$ cat src/rtl/qsgmii_lane_align_ctrl_if.sv
// QSGMII RX word stream into the lane aligner and the alignment status it
// returns to the splitter and per-port PCS link logic.
interface qsgmii_lane_align_ctrl_if;
    logic        rx_data_valid;
    logic [3:0]  rx_data_is_ctl;
    logic [31:0] rx_data;
    logic [3:0]  rx_symbol_err;
    logic [3:0]  rx_disparity_err;
    logic [1:0]  base_lane;
    logic        aligned;
    logic [1:0]  state;
    logic [15:0] realign_count;
    logic        comma_err;

    modport master (
        output rx_data_valid, rx_data_is_ctl, rx_data, rx_symbol_err, rx_disparity_err,
        input  base_lane, aligned, state, realign_count, comma_err
    );

    modport slave (
        input  rx_data_valid, rx_data_is_ctl, rx_data, rx_symbol_err, rx_disparity_err,
        output base_lane, aligned, state, realign_count, comma_err
    );
endinterface

$ cat src/rtl/qsgmii_lane_align_ctrl.sv
// QSGMII lane-0 marker (K28.1) alignment: hunt/confirm/lock qualification of the
// base lane so a single stray comma or bit error cannot rotate the lane mapping.
module qsgmii_lane_align_ctrl #(
    parameter int unsigned LOCK_COUNT   = 4,
    parameter int unsigned UNLOCK_COUNT = 3,
    parameter int unsigned TIMEOUT      = 16383
) (
    input  logic                           clk,
    input  logic                           rst,
    qsgmii_lane_align_ctrl_if.slave        align_if
);
    localparam int unsigned LANES  = 4;
    localparam int unsigned CNT_W  = $clog2(LOCK_COUNT + 1);
    localparam int unsigned MM_W   = $clog2(UNLOCK_COUNT + 1);
    localparam int unsigned TO_W   = $clog2(TIMEOUT + 1);
    localparam logic [7:0]  K28_1  = 8'h3c;

    typedef enum logic [1:0] {
        ST_HUNT    = 2'd0,
        ST_CONFIRM = 2'd1,
        ST_LOCKED  = 2'd2
    } state_t;

    state_t            r_state, w_state_nxt;
    logic [1:0]        r_cand, w_cand_nxt;
    logic [1:0]        r_base_lane, w_base_lane_nxt;
    logic [CNT_W-1:0]  r_cnt, w_cnt_nxt, w_cnt_inc;
    logic [MM_W-1:0]   r_mm, w_mm_nxt, w_mm_inc;
    logic [TO_W-1:0]   r_to, w_to_nxt, w_to_inc;
    logic              r_aligned, w_aligned_nxt;
    logic [15:0]       r_realign_count, w_realign_count_nxt;
    logic              r_comma_err, w_comma_err_nxt;
    logic              w_unlock;

    logic [2:0]        w_nmatch;
    logic [1:0]        w_hitlane;
    logic              w_hit, w_multi;

    // Per-lane K28.1 detect; errored lanes never qualify.
    always_comb begin : comma_detect
        w_nmatch  = 3'd0;
        w_hitlane = 2'd0;
        for (int g = 0; g < LANES; g++) begin
            if (align_if.rx_data_is_ctl[g] && align_if.rx_data[g*8 +: 8] == K28_1 &&
                !align_if.rx_symbol_err[g] && !align_if.rx_disparity_err[g]) begin
                w_hitlane = 2'(g);
                w_nmatch  = w_nmatch + 3'd1;
            end
        end
    end

    assign w_hit   = (w_nmatch == 3'd1);
    assign w_multi = (w_nmatch > 3'd1);

    always_comb begin : next_state
        w_state_nxt         = r_state;
        w_cand_nxt          = r_cand;
        w_base_lane_nxt     = r_base_lane;
        w_cnt_nxt           = r_cnt;
        w_mm_nxt            = r_mm;
        w_to_nxt            = r_to;
        w_aligned_nxt       = r_aligned;
        w_realign_count_nxt = r_realign_count;
        w_comma_err_nxt     = 1'b0;
        w_unlock            = 1'b0;
        w_cnt_inc           = r_cnt + CNT_W'(1);
        w_mm_inc            = r_mm + MM_W'(1);
        w_to_inc            = r_to + TO_W'(1);

        if (align_if.rx_data_valid) begin
            unique case (r_state)
                ST_HUNT: begin
                    w_to_nxt = '0;
                    if (w_hit) begin
                        w_cand_nxt  = w_hitlane;
                        w_cnt_nxt   = CNT_W'(1);
                        w_state_nxt = ST_CONFIRM;
                    end
                end
                ST_CONFIRM: begin
                    if (w_hit) begin
                        w_to_nxt = '0;
                        if (w_hitlane == r_cand) begin
                            w_cnt_nxt = w_cnt_inc;
                            if (w_cnt_inc == CNT_W'(LOCK_COUNT)) begin
                                w_state_nxt     = ST_LOCKED;
                                w_base_lane_nxt = r_cand;
                                w_aligned_nxt   = 1'b1;
                                w_mm_nxt        = '0;
                            end
                        end else begin
                            w_cand_nxt = w_hitlane;
                            w_cnt_nxt  = CNT_W'(1);
                        end
                    end else if (w_multi) begin
                        w_state_nxt     = ST_HUNT;
                        w_comma_err_nxt = 1'b1;
                        w_to_nxt        = '0;
                    end else if (w_to_inc == TO_W'(TIMEOUT)) begin
                        w_state_nxt = ST_HUNT;
                        w_to_nxt    = '0;
                    end else begin
                        w_to_nxt = w_to_inc;
                    end
                end
                ST_LOCKED: begin
                    if (w_hit && w_hitlane == r_base_lane) begin
                        w_mm_nxt = '0;
                        w_to_nxt = '0;
                    end else if (w_hit || w_multi) begin
                        w_comma_err_nxt = 1'b1;
                        w_mm_nxt        = w_mm_inc;
                        w_unlock        = (w_mm_inc == MM_W'(UNLOCK_COUNT));
                    end else if (w_to_inc == TO_W'(TIMEOUT)) begin
                        w_unlock = 1'b1;
                    end else begin
                        w_to_nxt = w_to_inc;
                    end
                end
                default: w_state_nxt = ST_HUNT;
            endcase

            // Mismatch and timeout share one exit so realign_count moves once.
            if (w_unlock) begin
                w_state_nxt   = ST_HUNT;
                w_aligned_nxt = 1'b0;
                w_to_nxt      = '0;
                w_mm_nxt      = '0;
                if (r_realign_count != 16'hffff) begin
                    w_realign_count_nxt = r_realign_count + 16'd1;
                end
            end
        end
    end

    always_ff @(posedge clk or posedge rst) begin : state_reg
        if (rst) begin
            r_state         <= ST_HUNT;
            r_cand          <= 2'd0;
            r_base_lane     <= 2'd0;
            r_cnt           <= '0;
            r_mm            <= '0;
            r_to            <= '0;
            r_aligned       <= 1'b0;
            r_realign_count <= 16'd0;
            r_comma_err     <= 1'b0;
        end else begin
            r_state         <= w_state_nxt;
            r_cand          <= w_cand_nxt;
            r_base_lane     <= w_base_lane_nxt;
            r_cnt           <= w_cnt_nxt;
            r_mm            <= w_mm_nxt;
            r_to            <= w_to_nxt;
            r_aligned       <= w_aligned_nxt;
            r_realign_count <= w_realign_count_nxt;
            r_comma_err     <= w_comma_err_nxt;
        end
    end

    assign align_if.state         = r_state;
    assign align_if.base_lane     = r_base_lane;
    assign align_if.aligned       = r_aligned;
    assign align_if.realign_count = r_realign_count;
    assign align_if.comma_err     = r_comma_err;

endmodule

$ cat src/flat_wrapper.sv
// flat-port wrapper written by rule: the top's interface ports become plain ports
module qsgmii_lane_align_ctrl_flat 
#(
    parameter int unsigned LOCK_COUNT   = 4,
    parameter int unsigned UNLOCK_COUNT = 3,
    parameter int unsigned TIMEOUT      = 16383
)
  (clk, rst, align_if_rx_data_valid, align_if_rx_data_is_ctl, align_if_rx_data, align_if_rx_symbol_err, align_if_rx_disparity_err, align_if_base_lane, align_if_aligned, align_if_state, align_if_realign_count, align_if_comma_err);
  qsgmii_lane_align_ctrl_if align_if_i ();
  input  logic clk;
  input  logic rst;
  input wire logic [$bits(align_if_i.rx_data_valid)-1:0] align_if_rx_data_valid;
  input wire logic [$bits(align_if_i.rx_data_is_ctl)-1:0] align_if_rx_data_is_ctl;
  input wire logic [$bits(align_if_i.rx_data)-1:0] align_if_rx_data;
  input wire logic [$bits(align_if_i.rx_symbol_err)-1:0] align_if_rx_symbol_err;
  input wire logic [$bits(align_if_i.rx_disparity_err)-1:0] align_if_rx_disparity_err;
  output wire logic [$bits(align_if_i.base_lane)-1:0] align_if_base_lane;
  output wire logic [$bits(align_if_i.aligned)-1:0] align_if_aligned;
  output wire logic [$bits(align_if_i.state)-1:0] align_if_state;
  output wire logic [$bits(align_if_i.realign_count)-1:0] align_if_realign_count;
  output wire logic [$bits(align_if_i.comma_err)-1:0] align_if_comma_err;
  assign align_if_i.rx_data_valid = align_if_rx_data_valid;
  assign align_if_i.rx_data_is_ctl = align_if_rx_data_is_ctl;
  assign align_if_i.rx_data = align_if_rx_data;
  assign align_if_i.rx_symbol_err = align_if_rx_symbol_err;
  assign align_if_i.rx_disparity_err = align_if_rx_disparity_err;
  assign align_if_base_lane = align_if_i.base_lane;
  assign align_if_aligned = align_if_i.aligned;
  assign align_if_state = align_if_i.state;
  assign align_if_realign_count = align_if_i.realign_count;
  assign align_if_comma_err = align_if_i.comma_err;
  qsgmii_lane_align_ctrl #(.LOCK_COUNT(LOCK_COUNT), .UNLOCK_COUNT(UNLOCK_COUNT), .TIMEOUT(TIMEOUT)) u_core (.clk(clk), .rst(rst), .align_if(align_if_i));
endmodule
$ cat config.mk
export PLATFORM = asap7
export DESIGN_NAME = qsgmii_lane_align_ctrl_flat
export DESIGN_NICKNAME = d
export VERILOG_FILES = /design/src/rtl/qsgmii_lane_align_ctrl_if.sv /design/src/rtl/qsgmii_lane_align_ctrl.sv /design/src/flat_wrapper.sv
export SDC_FILE = /design/constraint.sdc
export NUM_CORES = 1
export LEC_CHECK = 0
export BUFFER_PORTS_ARGS = -buffer_cell BUFx2_ASAP7_75t_R
export CAP_MARGIN = 20
export CORE_MARGIN = 1
export CORE_UTILIZATION = 55
export CORNER = TC
export DETAILED_ROUTE_END_ITERATION = 7
export GPL_TIMING_DRIVEN = 1
export PLACE_DENSITY_LB_ADDON = 0.05
export REMOVE_ABC_BUFFERS = 1
export SLEW_MARGIN = 40
export SYNTH_ARGS = -nofsm -noshare
export SYNTH_HDL_FRONTEND = slang
export SYNTH_SLANG_ARGS = --single-unit
$ cat constraint.sdc
# times in ps, capacitances in fF
create_clock -name clk -period 670 [get_ports clk]
set_input_delay 100.5 -clock clk [delete_from_list [all_inputs] [get_ports clk]]
set_output_delay 100.5 -clock clk [all_outputs]
set_load 3 [all_outputs]
==> results of run 1 <==
==> layer usage <==
| metal | vias to the layer above | routed length (microns) | GRT usage |
|---|---|---|---|
| M7 | - | 0 | 0 |
| M6 | 0 | 0 | 0 |
| M5 | 0 | 23 | 0.0259 |
| M4 | 22 | 109 | 0.0433 |
| M3 | 207 | 352 | 0.165 |
| M2 | 1714 | 298 | 0.204 |
| M1 | 1275 | - | - |
==> metrics by stage <==
step                      utilization   power, W
after global routing            0.697   0.000132
after CTS                       0.697   0.000127
final                           0.697   0.000127
after global placement          0.689  0.0000929
after detailed placement        0.689  0.0000932
after floorplan                     -  0.0000851
==> power breakdown <==
group	total, W	internal (W)	leakage (nW)	switching [W]
logic	0.0000279	0.0000140	32.5	0.0000139
clock network	0.0000355	0.0000103	0.563	0.0000252
registers	0.0000635	0.0000567	6.82	0.00000675
==> cell type report <==
type	count	share of cell area
Multi-Input combinational cell	201	0.432
Sequential cell	43	0.324
Timing Repair Buffer	70	0.102
Inverter	66	0.0573
Tie cell	43	0.0373
Tap cell	62	0.0359
Clock buffer	6	0.00868
Clock inverter	2	0.00289
==> worst max-delay path, stage by stage <==
cell     delay (ps)
BUFx2            17
NOR3x1           13
AND5x1           41
AND2x2           28
INVx1            27
FAx1            106
INVx1            20
OR4x1            19
AND3x1           34
NOR3x1           18
OR5x1            87
OR5x1            59
XNOR2x2          30
==> layout by cell type (no fill, tap or decap), drive strengths merged, types with 2 or more instances in the layout <==
master	n
DFFASRHQN	43
NOR2	17
AND2	14
AO221	2
OR5	9
AND4	11
TIEHI	43
AND5	3
OA21	11
AO21	25
NOR3	7
BUF	76
AOI21	4
XNOR2	16
OAI21	6
OR4	15
AND3	12
AO22	3
AO32	11
NAND2	9
OR2	5
OR3	12
INV	68
OA211	4
==> worst paths after layout <==
kind                                    startpoint                                 to  depth (start not counted)
setup / recovery              align_if_rx_data[22]  u_core.align_if.realign_count[12]                         13
hold / removal             u_core.align_if.aligned            u_core.align_if.aligned                          1
setup reg to reg                    u_core.r_to[0]  u_core.align_if.realign_count[12]                          9
hold reg to reg            u_core.align_if.aligned            u_core.align_if.aligned                          1
max in group asynchronous                      rst                    u_core.r_cnt[2]                          3
min in group asynchronous                      rst   u_core.align_if.realign_count[7]                          3
==> kinds of logic after synthesis <==
logic type | Yosys count
AND/OR/NAND/NOR | 115
buffers and inverters | 72
flip-flops | 43
XOR/XNOR | 17
adder cells (fa/ha/maj) | 1
AO/OA/AOI/OAI | 68
other | 1
==> results_dict.tcl, run 1 <==
set metrics [dict create \
    finalSetupViolations 0 \
    cts.sinks 43 \
    die_width_microns 10.7 \
    max-slew-margin-rel 0.612 \
    power.density_mw_per_mm2 2520 \
    cts_tree "built" \
    finalMaxSlewViolations 0 \
    status "complete, no violations" \
    drv_cap 0 \
    end_kind "flip-flop" \
    ant_nets 0 \
    first_global_vias 3011 \
    synth.top_cell.area_share 0.393 \
    design.die.area_sq_um 114 \
    core_area_sq_um 72.3 \
    hold_viol 0 \
    worst_setup_path_start_kind "input pin" \
    rsz0062_at_grt "false" \
    synth_area_per_cell_sq_um 0.131 \
    cp_data_arrival_time_ps 605 \
    synth_area_leader_cell "DFFASRHQNx1" \
    post-cts-setup-buffers 0 \
    routed_wl_microns 785 \
    routedWlPerCell_microns 1.59 \
    cts_buffer_depth 2 \
    path_class "input pin to flip-flop" \
    ys_ff_latch 43 \
    final_area_sq_um 50.4 \
    yosysUniqueCellTypes 33 \
    dp_hpwl_microns 629 \
    synth_compound_area_frac 0.177 \
    grt_max_degree 44 \
    ys_seq_area_frac 0.393 \
    synthTopCellsByArea "DFFASRHQNx1 (39%), INVx1 (7.0%), AO21x1 (5.3%), XNOR2x2 (4.2%), NOR2x1 (3.6%)" \
    first_iter_violations 128 \
    path_max_fanout 14 \
    ys_warn_count 1 \
    place_inst 485 \
    fp.dieH_microns 10.7 \
    drcViolationCount 0 \
    netlist_instances 317 \
    worstMarginPinSlew_ps 124 \
    numCtsBuffers 5 \
    fin_skew_ps 7.43 \
    regArea_sq_um 16.3 \
    synth_area_sq_um 41.5 \
    synth_most_common_cell "INVx1" \
    clk_pin_slew_worst_paths_ps 37 \
    postCtsResizedCells 0 \
    fmax_mhz 1770 \
    io_pins 69 \
    grt_pass1_wl_microns 1320 \
    num-fill-cells 407 \
    firstDrtPassIters 3 \
    synth_comb_area_leader "simple AND/OR/NAND/NOR gates" \
    whs_ps 57.5 \
    area_growth_pct 21.3 \
    htreeDepth 2 \
    multi_input_area_sq_um 21.8 \
    pre_cts_slack_ps 49.8 \
    routed_via_density 6.53 \
    fin_tns_setup_ps 0 \
    clkLatencyLatePin_ps 57 \
    gp_congestion 0.535 \
    largest_reg_flops 16 \
    fin_nets 478 \
    synthAdderAreaFrac 0.00492 \
    final_cells 493 \
    synth_xor_area_frac 0.0674 \
    critical_path_required_ps 711 \
    async_flop_share 1.00 \
    setup_ws_ps 106 \
    initial_core_util 0.574 \
    p_leak_nw 39.9 \
    timing.reg2reg.setup_slack_ps 174 \
    synthSimpleGateAreaFrac 0.275 \
    portBuffers 68 \
    overflow 0 \
    rows 31 \
    peakVddDrop_mv 0.784 \
    diodes 0 \
    placed_area_sq_um 49.8 \
    root_buffer "BUFx2" \
    hold_class "flip-flop to flip-flop" \
    hold_buffers 0 \
    synth_common_cells "INVx1 (66), DFFASRHQNx1 (43), AO21x1 (25)" \
    grt_usage 0.0887 \
    synth-main-ff-cell "DFFASRHQNx1" \
    vias 3218 \
    final_layout_size_suffix_gt1_frac 0.299 \
    period_minus_slack_ps 564 \
    finalCritPeriodShare 0.842 \
]
Note: power is estimated with default switching activity, not from simulation.
==> run 2: changes to the inputs <==
- clock period: 670 -> 590 ps (I/O delays scaled with it)
==> run 2 against run 1 <==
  * First-iteration DRC count decreased by 24%
  * Via count increased by 1.9%
  * Count of clock-buffer cells in the layout increased by 1
  * Critical path depth increased by 1
  * Largest power group unchanged
  * Clock skew decreased by 2.1 ps
  * Combinational power increased by 15%
  * Design area increased by 1.2%
==> results_dict.tcl, run 2 (synthesis gave the netlist of run 1 again) <==
set metrics [dict create \
    status "complete, no violations" \
    period_minus_slack_ps 526 \
    ant_nets 0 \
    fp.dieH_microns 10.7 \
    firstDrtPassIters 4 \
    hold_buffers 0 \
    drv_cap 0 \
    cts_buffer_depth 2 \
    dp_hpwl_microns 617 \
    power.density_mw_per_mm2 3020 \
    clk_pin_slew_worst_paths_ps 38 \
    routed_via_density 6.60 \
    rsz0062_at_grt "false" \
    initial_core_util 0.574 \
    largest_reg_flops 16 \
    area_growth_pct 22.7 \
    cp_data_arrival_time_ps 564 \
    finalSetupViolations 0 \
    clkLatencyLatePin_ps 55 \
    worstMarginPinSlew_ps 132 \
    place_inst 489 \
    max-slew-margin-rel 0.587 \
    die_width_microns 10.7 \
    core_area_sq_um 72.3 \
    final_layout_size_suffix_gt1_frac 0.306 \
    cp_slowest_cell "FAx1" \
    num-fill-cells 425 \
    io_pins 69 \
    crit_start "align_if_rx_data[22]" \
    gp_congestion 0.548 \
    ff2ff_path_depth 10 \
    postCtsResizedCells 0 \
    path_class "input pin to flip-flop" \
    p_leak_nw 41.0 \
    cts.sinks 43 \
    fin_skew_ps 5.34 \
    critical_path_required_ps 628 \
    final_cell_mix "BUFx2 (73), INVx1 (66), DFFASRHQNx1 (43), TIEHIx1 (43), AO21x1 (25)" \
    slowest_delay_ps 103 \
    diodes 0 \
    first_global_vias 2976 \
    root_buffer "BUFx2" \
    peakVddDrop_mv 0.890 \
    final_common_cell "BUFx2" \
    worst_setup_path_start_kind "input pin" \
    fmax_mhz 1900 \
    drcViolationCount 0 \
    rows 31 \
    crit_path_end "u_core.align_if.realign_count[8]" \
    grt_max_degree 44 \
    routed_wl_microns 774 \
    fin_nets 482 \
    cts_tree "built" \
    hold_viol 0 \
    portBuffers 68 \
    finalMaxSlewViolations 0 \
    hp-start "u_core.align_if.aligned" \
    setup_ws_ps 63.9 \
    design.die.area_sq_um 114 \
    numCtsBuffers 5 \
    vias 3279 \
    path_max_fanout 14 \
    r2r_start "u_core.r_to[2]" \
    pre_cts_slack_ps 9.28 \
    final_cells 497 \
    post-cts-setup-buffers 0 \
    first_iter_violations 97 \
    r2r_end "u_core.align_if.realign_count[8]" \
    hold_class "flip-flop to flip-flop" \
    fin_tns_setup_ps 0 \
    grt_pass1_wl_microns 1290 \
    htreeDepth 2 \
    finalCritPeriodShare 0.892 \
    grt_usage 0.0853 \
    worstPathCellList "BUFx2, NOR3x1, AND5x1, AND2x2, INVx1, FAx1, INVx1, OR4x1, AND3x1, NOR3x1, OR5x1, BUFx3, OR5x1, XNOR2x2" \
    p_total_w 0.000154 \
    final_core_util 0.705 \
    routedWlPerCell_microns 1.56 \
    overflow 0 \
    end_kind "flip-flop" \
    timing.reg2reg.setup_slack_ps 114 \
]
run 2: per-stage QoR:
step | hold WS [ps] | cell area, sq um
finish | 57.0 | 51.0
global route | 57.3 | 51.0
CTS | 57.2 | 51.0
detailed placement | 59.2 | 50.1
global placement | 58.9 | 50.1
floorplan | 56.4 | 42.9
run 2: worst min-delay path by stage:
stage	end	cells past startpoint
5_1_grt	u_core.align_if.comma_err	2
6_report	u_core.align_if.aligned	1
3_5_place_dp	u_core.align_if.aligned	1
3_3_place_gp	u_core.align_if.aligned	1
2_1_floorplan	u_core.align_if.aligned	1
4_1_cts	u_core.align_if.aligned	1
run 2: routing by layer:
metal  global-route usage  wire, microns  share of wire  vias up
M7                      0              0              0        -
M6                      0              0              0        0
M5                 0.0240             22          0.028        0
M4                 0.0397             97           0.13       23
M3                  0.159            355           0.46      223
M2                  0.197            298           0.39     1751
M1                      -              -              -     1282
run 2: report_power, final:
part / switching, W / leakage (nW) / total [W] / internal (W)
sequential: 0.00000798 / 6.82 / 0.0000725 / 0.0000645
clock: 0.0000276 / 0.964 / 0.0000497 / 0.0000221
combinational: 0.0000159 / 33.2 / 0.0000320 / 0.0000160
total: 0.0000515 / 41.0 / 0.000154 / 0.000103
run 2: area by class of cell:
| class | instances | area (sq um) | area share |
|---|---|---|---|
| multi-input cells | 201 | 21.8 | 0.427 |
| flip-flops and latches | 43 | 16.3 | 0.320 |
| repair buffers | 74 | 5.48 | 0.108 |
| inverters | 66 | 2.89 | 0.0567 |
| tie cells | 43 | 1.88 | 0.0369 |
| well taps | 62 | 1.81 | 0.0355 |
| clock buffers | 7 | 0.744 | 0.0146 |
| clock inverters | 1 | 0.0729 | 0.00143 |
run 2: worst max-delay path, delay by kind of cell:
kind	cells	cell delay, ps
xor gates and xnor gates	1	30
adders and majority gates	1	103
buffers and inverters	4	90
and+or+nand+nor	8	250
==> run 3: changes to the inputs <==
- SLEW_MARGIN: 40 -> not set
- clock period: 590 -> 640 ps (I/O delays scaled with it)
==> run 3 against run 2 <==
  * Clock power fell by 14%
  * Sequential power fell by 8.0%
  * Highest routed layer unchanged
  * Combinational power fell by 8.4%
  * Worst hold slack improved by 1.8 ps
  * Final cell count fell by 0.40%
  * Non-clock buffer count fell by 2
  * Largest power group unchanged
  * Utilization fell by 0.28 points
  * Critical path depth fell by 1
  * Die area did not move
==> results_dict.tcl, run 3 (synthesis gave the netlist of run 1 again) <==
set metrics [dict create \
    grt_usage 0.0877 \
    p_int_w 0.0000909 \
    max-slew-margin-rel 0.585 \
    finalCritPeriodShare 0.866 \
    final_area_sq_um 50.8 \
    postCtsResizedCells 0 \
    period_minus_slack_ps 554 \
    whs_ps 58.8 \
    core_area_sq_um 72.3 \
    pre_cts_slack_ps 28.0 \
    crit_start "align_if_rx_data[22]" \
    die_width_microns 10.7 \
    critical_path_required_ps 680 \
    numCtsBuffers 5 \
    first_global_vias 3034 \
    r2r_start "u_core.align_if.realign_count[1]" \
    final_cell_mix "BUFx2 (74), INVx1 (66), DFFASRHQNx1 (43), TIEHIx1 (43), AO21x1 (25)" \
    hold_class "flip-flop to flip-flop" \
    fin_nets 480 \
    cp_data_arrival_time_ps 594 \
    dr_wl_m3_microns 356 \
    status "complete, no violations" \
    fin_skew_ps 6.33 \
    grt_pass1_wl_microns 1320 \
    clkLatencyLatePin_ps 56 \
    largest_reg_flops 16 \
    ant_nets 0 \
    diodes 0 \
    peakVddDrop_mv 0.801 \
    cp_slowest_cell "FAx1" \
    initial_core_util 0.574 \
    overflow 0 \
    finalSetupViolations 0 \
    htreeDepth 2 \
    power_frac_seq 0.481 \
    slowest_delay_ps 106 \
    grt_max_degree 44 \
    final_common_cell "BUFx2" \
    cts.sinks 43 \
    gp_congestion 0.540 \
    cts_buffer_depth 2 \
    dr_wl_m4_microns 107 \
    firstDrtPassIters 3 \
    fp.dieH_microns 10.7 \
    first_iter_violations 83 \
    worstMarginPinSlew_ps 133 \
    comb_power_share 0.211 \
    end_kind "flip-flop" \
    path_class "input pin to flip-flop" \
    fmax_mhz 1800 \
    fin_tns_setup_ps 0 \
    drt-m2-wl_microns 296 \
    power.switching_w 0.0000478 \
    worst_setup_path_start_kind "input pin" \
    drcViolationCount 0 \
    hold_viol 0 \
    clkPwrFrac 0.308 \
    setup_ws_ps 85.9 \
    clk_pin_slew_worst_paths_ps 40 \
    final_layout_size_suffix_gt1_frac 0.303 \
    hp-start "u_core.align_if.aligned" \
    p_leak_nw 40.7 \
    dp_hpwl_microns 621 \
    hold_buffers 0 \
    power.density_mw_per_mm2 2730 \
    cts_tree "built" \
    routed_wl_microns 781 \
    path_max_fanout 13 \
    placed_area_sq_um 50.0 \
    routed_via_density 6.49 \
    post-cts-setup-buffers 0 \
    area_growth_pct 22.2 \
    portBuffers 68 \
    worstPathCellList "BUFx2, NOR3x1, AND5x1, AND2x2, INVx1, FAx1, INVx1, OR4x1, AND3x1, NOR3x1, OR5x1, OR5x1, XNOR2x2" \
    rsz0062_at_grt "false" \
    top_layer "M5" \
    drv_cap 0 \
    root_buffer "BUFx2" \
    io_pins 69 \
    vias 3214 \
    finalMaxSlewViolations 0 \
    p_total_w 0.000139 \
    p_sw_frac 0.345 \
    rows 31 \
    routedWlPerCell_microns 1.58 \
    design.die.area_sq_um 114 \
]
run 3: cell type report:
cell class / count / area (sq um)
multi-input combinational: 201 / 21.8
fill: 418 / 21.6
sequential: 43 / 16.3
timing repair buffer: 72 / 5.37
inverter: 66 / 2.89
tie: 43 / 1.88
tap: 62 / 1.81
clock buffer: 7 / 0.642
clock inverter: 1 / 0.0875
run 3: metal layers:
layer / GRT usage / vias up
M1: - / 1278
M2: 0.204 / 1696
M3: 0.163 / 217
M4: 0.0429 / 23
M5: 0.0225 / 0
M6: 0 / 0
M7: 0 / -
run 3: per-stage QoR:
stage	utilization	cells
2_1_floorplan	-	353
3_3_place_gp	0.692	487
3_5_place_dp	0.692	487
4_1_cts	0.702	495
5_1_grt	0.702	495
6_report	0.702	495
run 3: power groups by stage:
stage               Sequential [W]   Clock, W  Combinational, W
global route             0.0000674  0.0000452         0.0000312
CTS                      0.0000666  0.0000433         0.0000292
detailed placement       0.0000686          0         0.0000291
global placement         0.0000685          0         0.0000288
floorplan                0.0000676          0         0.0000216
finish                   0.0000667  0.0000428         0.0000293
run 3: final timing paths:
kind,end,cells past startpoint,slack (ps)
setup / recovery,u_core.align_if.realign_count[4],13,86
hold / removal,u_core.align_if.aligned,1,59
setup reg to reg,u_core.align_if.realign_count[13],10,148
hold reg to reg,u_core.align_if.aligned,1,59
max in group asynchronous,u_core.r_to[13],3,527
min in group asynchronous,u_core.align_if.realign_count[15],3,75
run 3: critical path, delay by kind of cell:
family	cells	cell delay, ps
xor gates and xnor gates	1	31
adders and majority gates	1	106
and+or+nand+nor	8	294
buffers and inverters	3	63
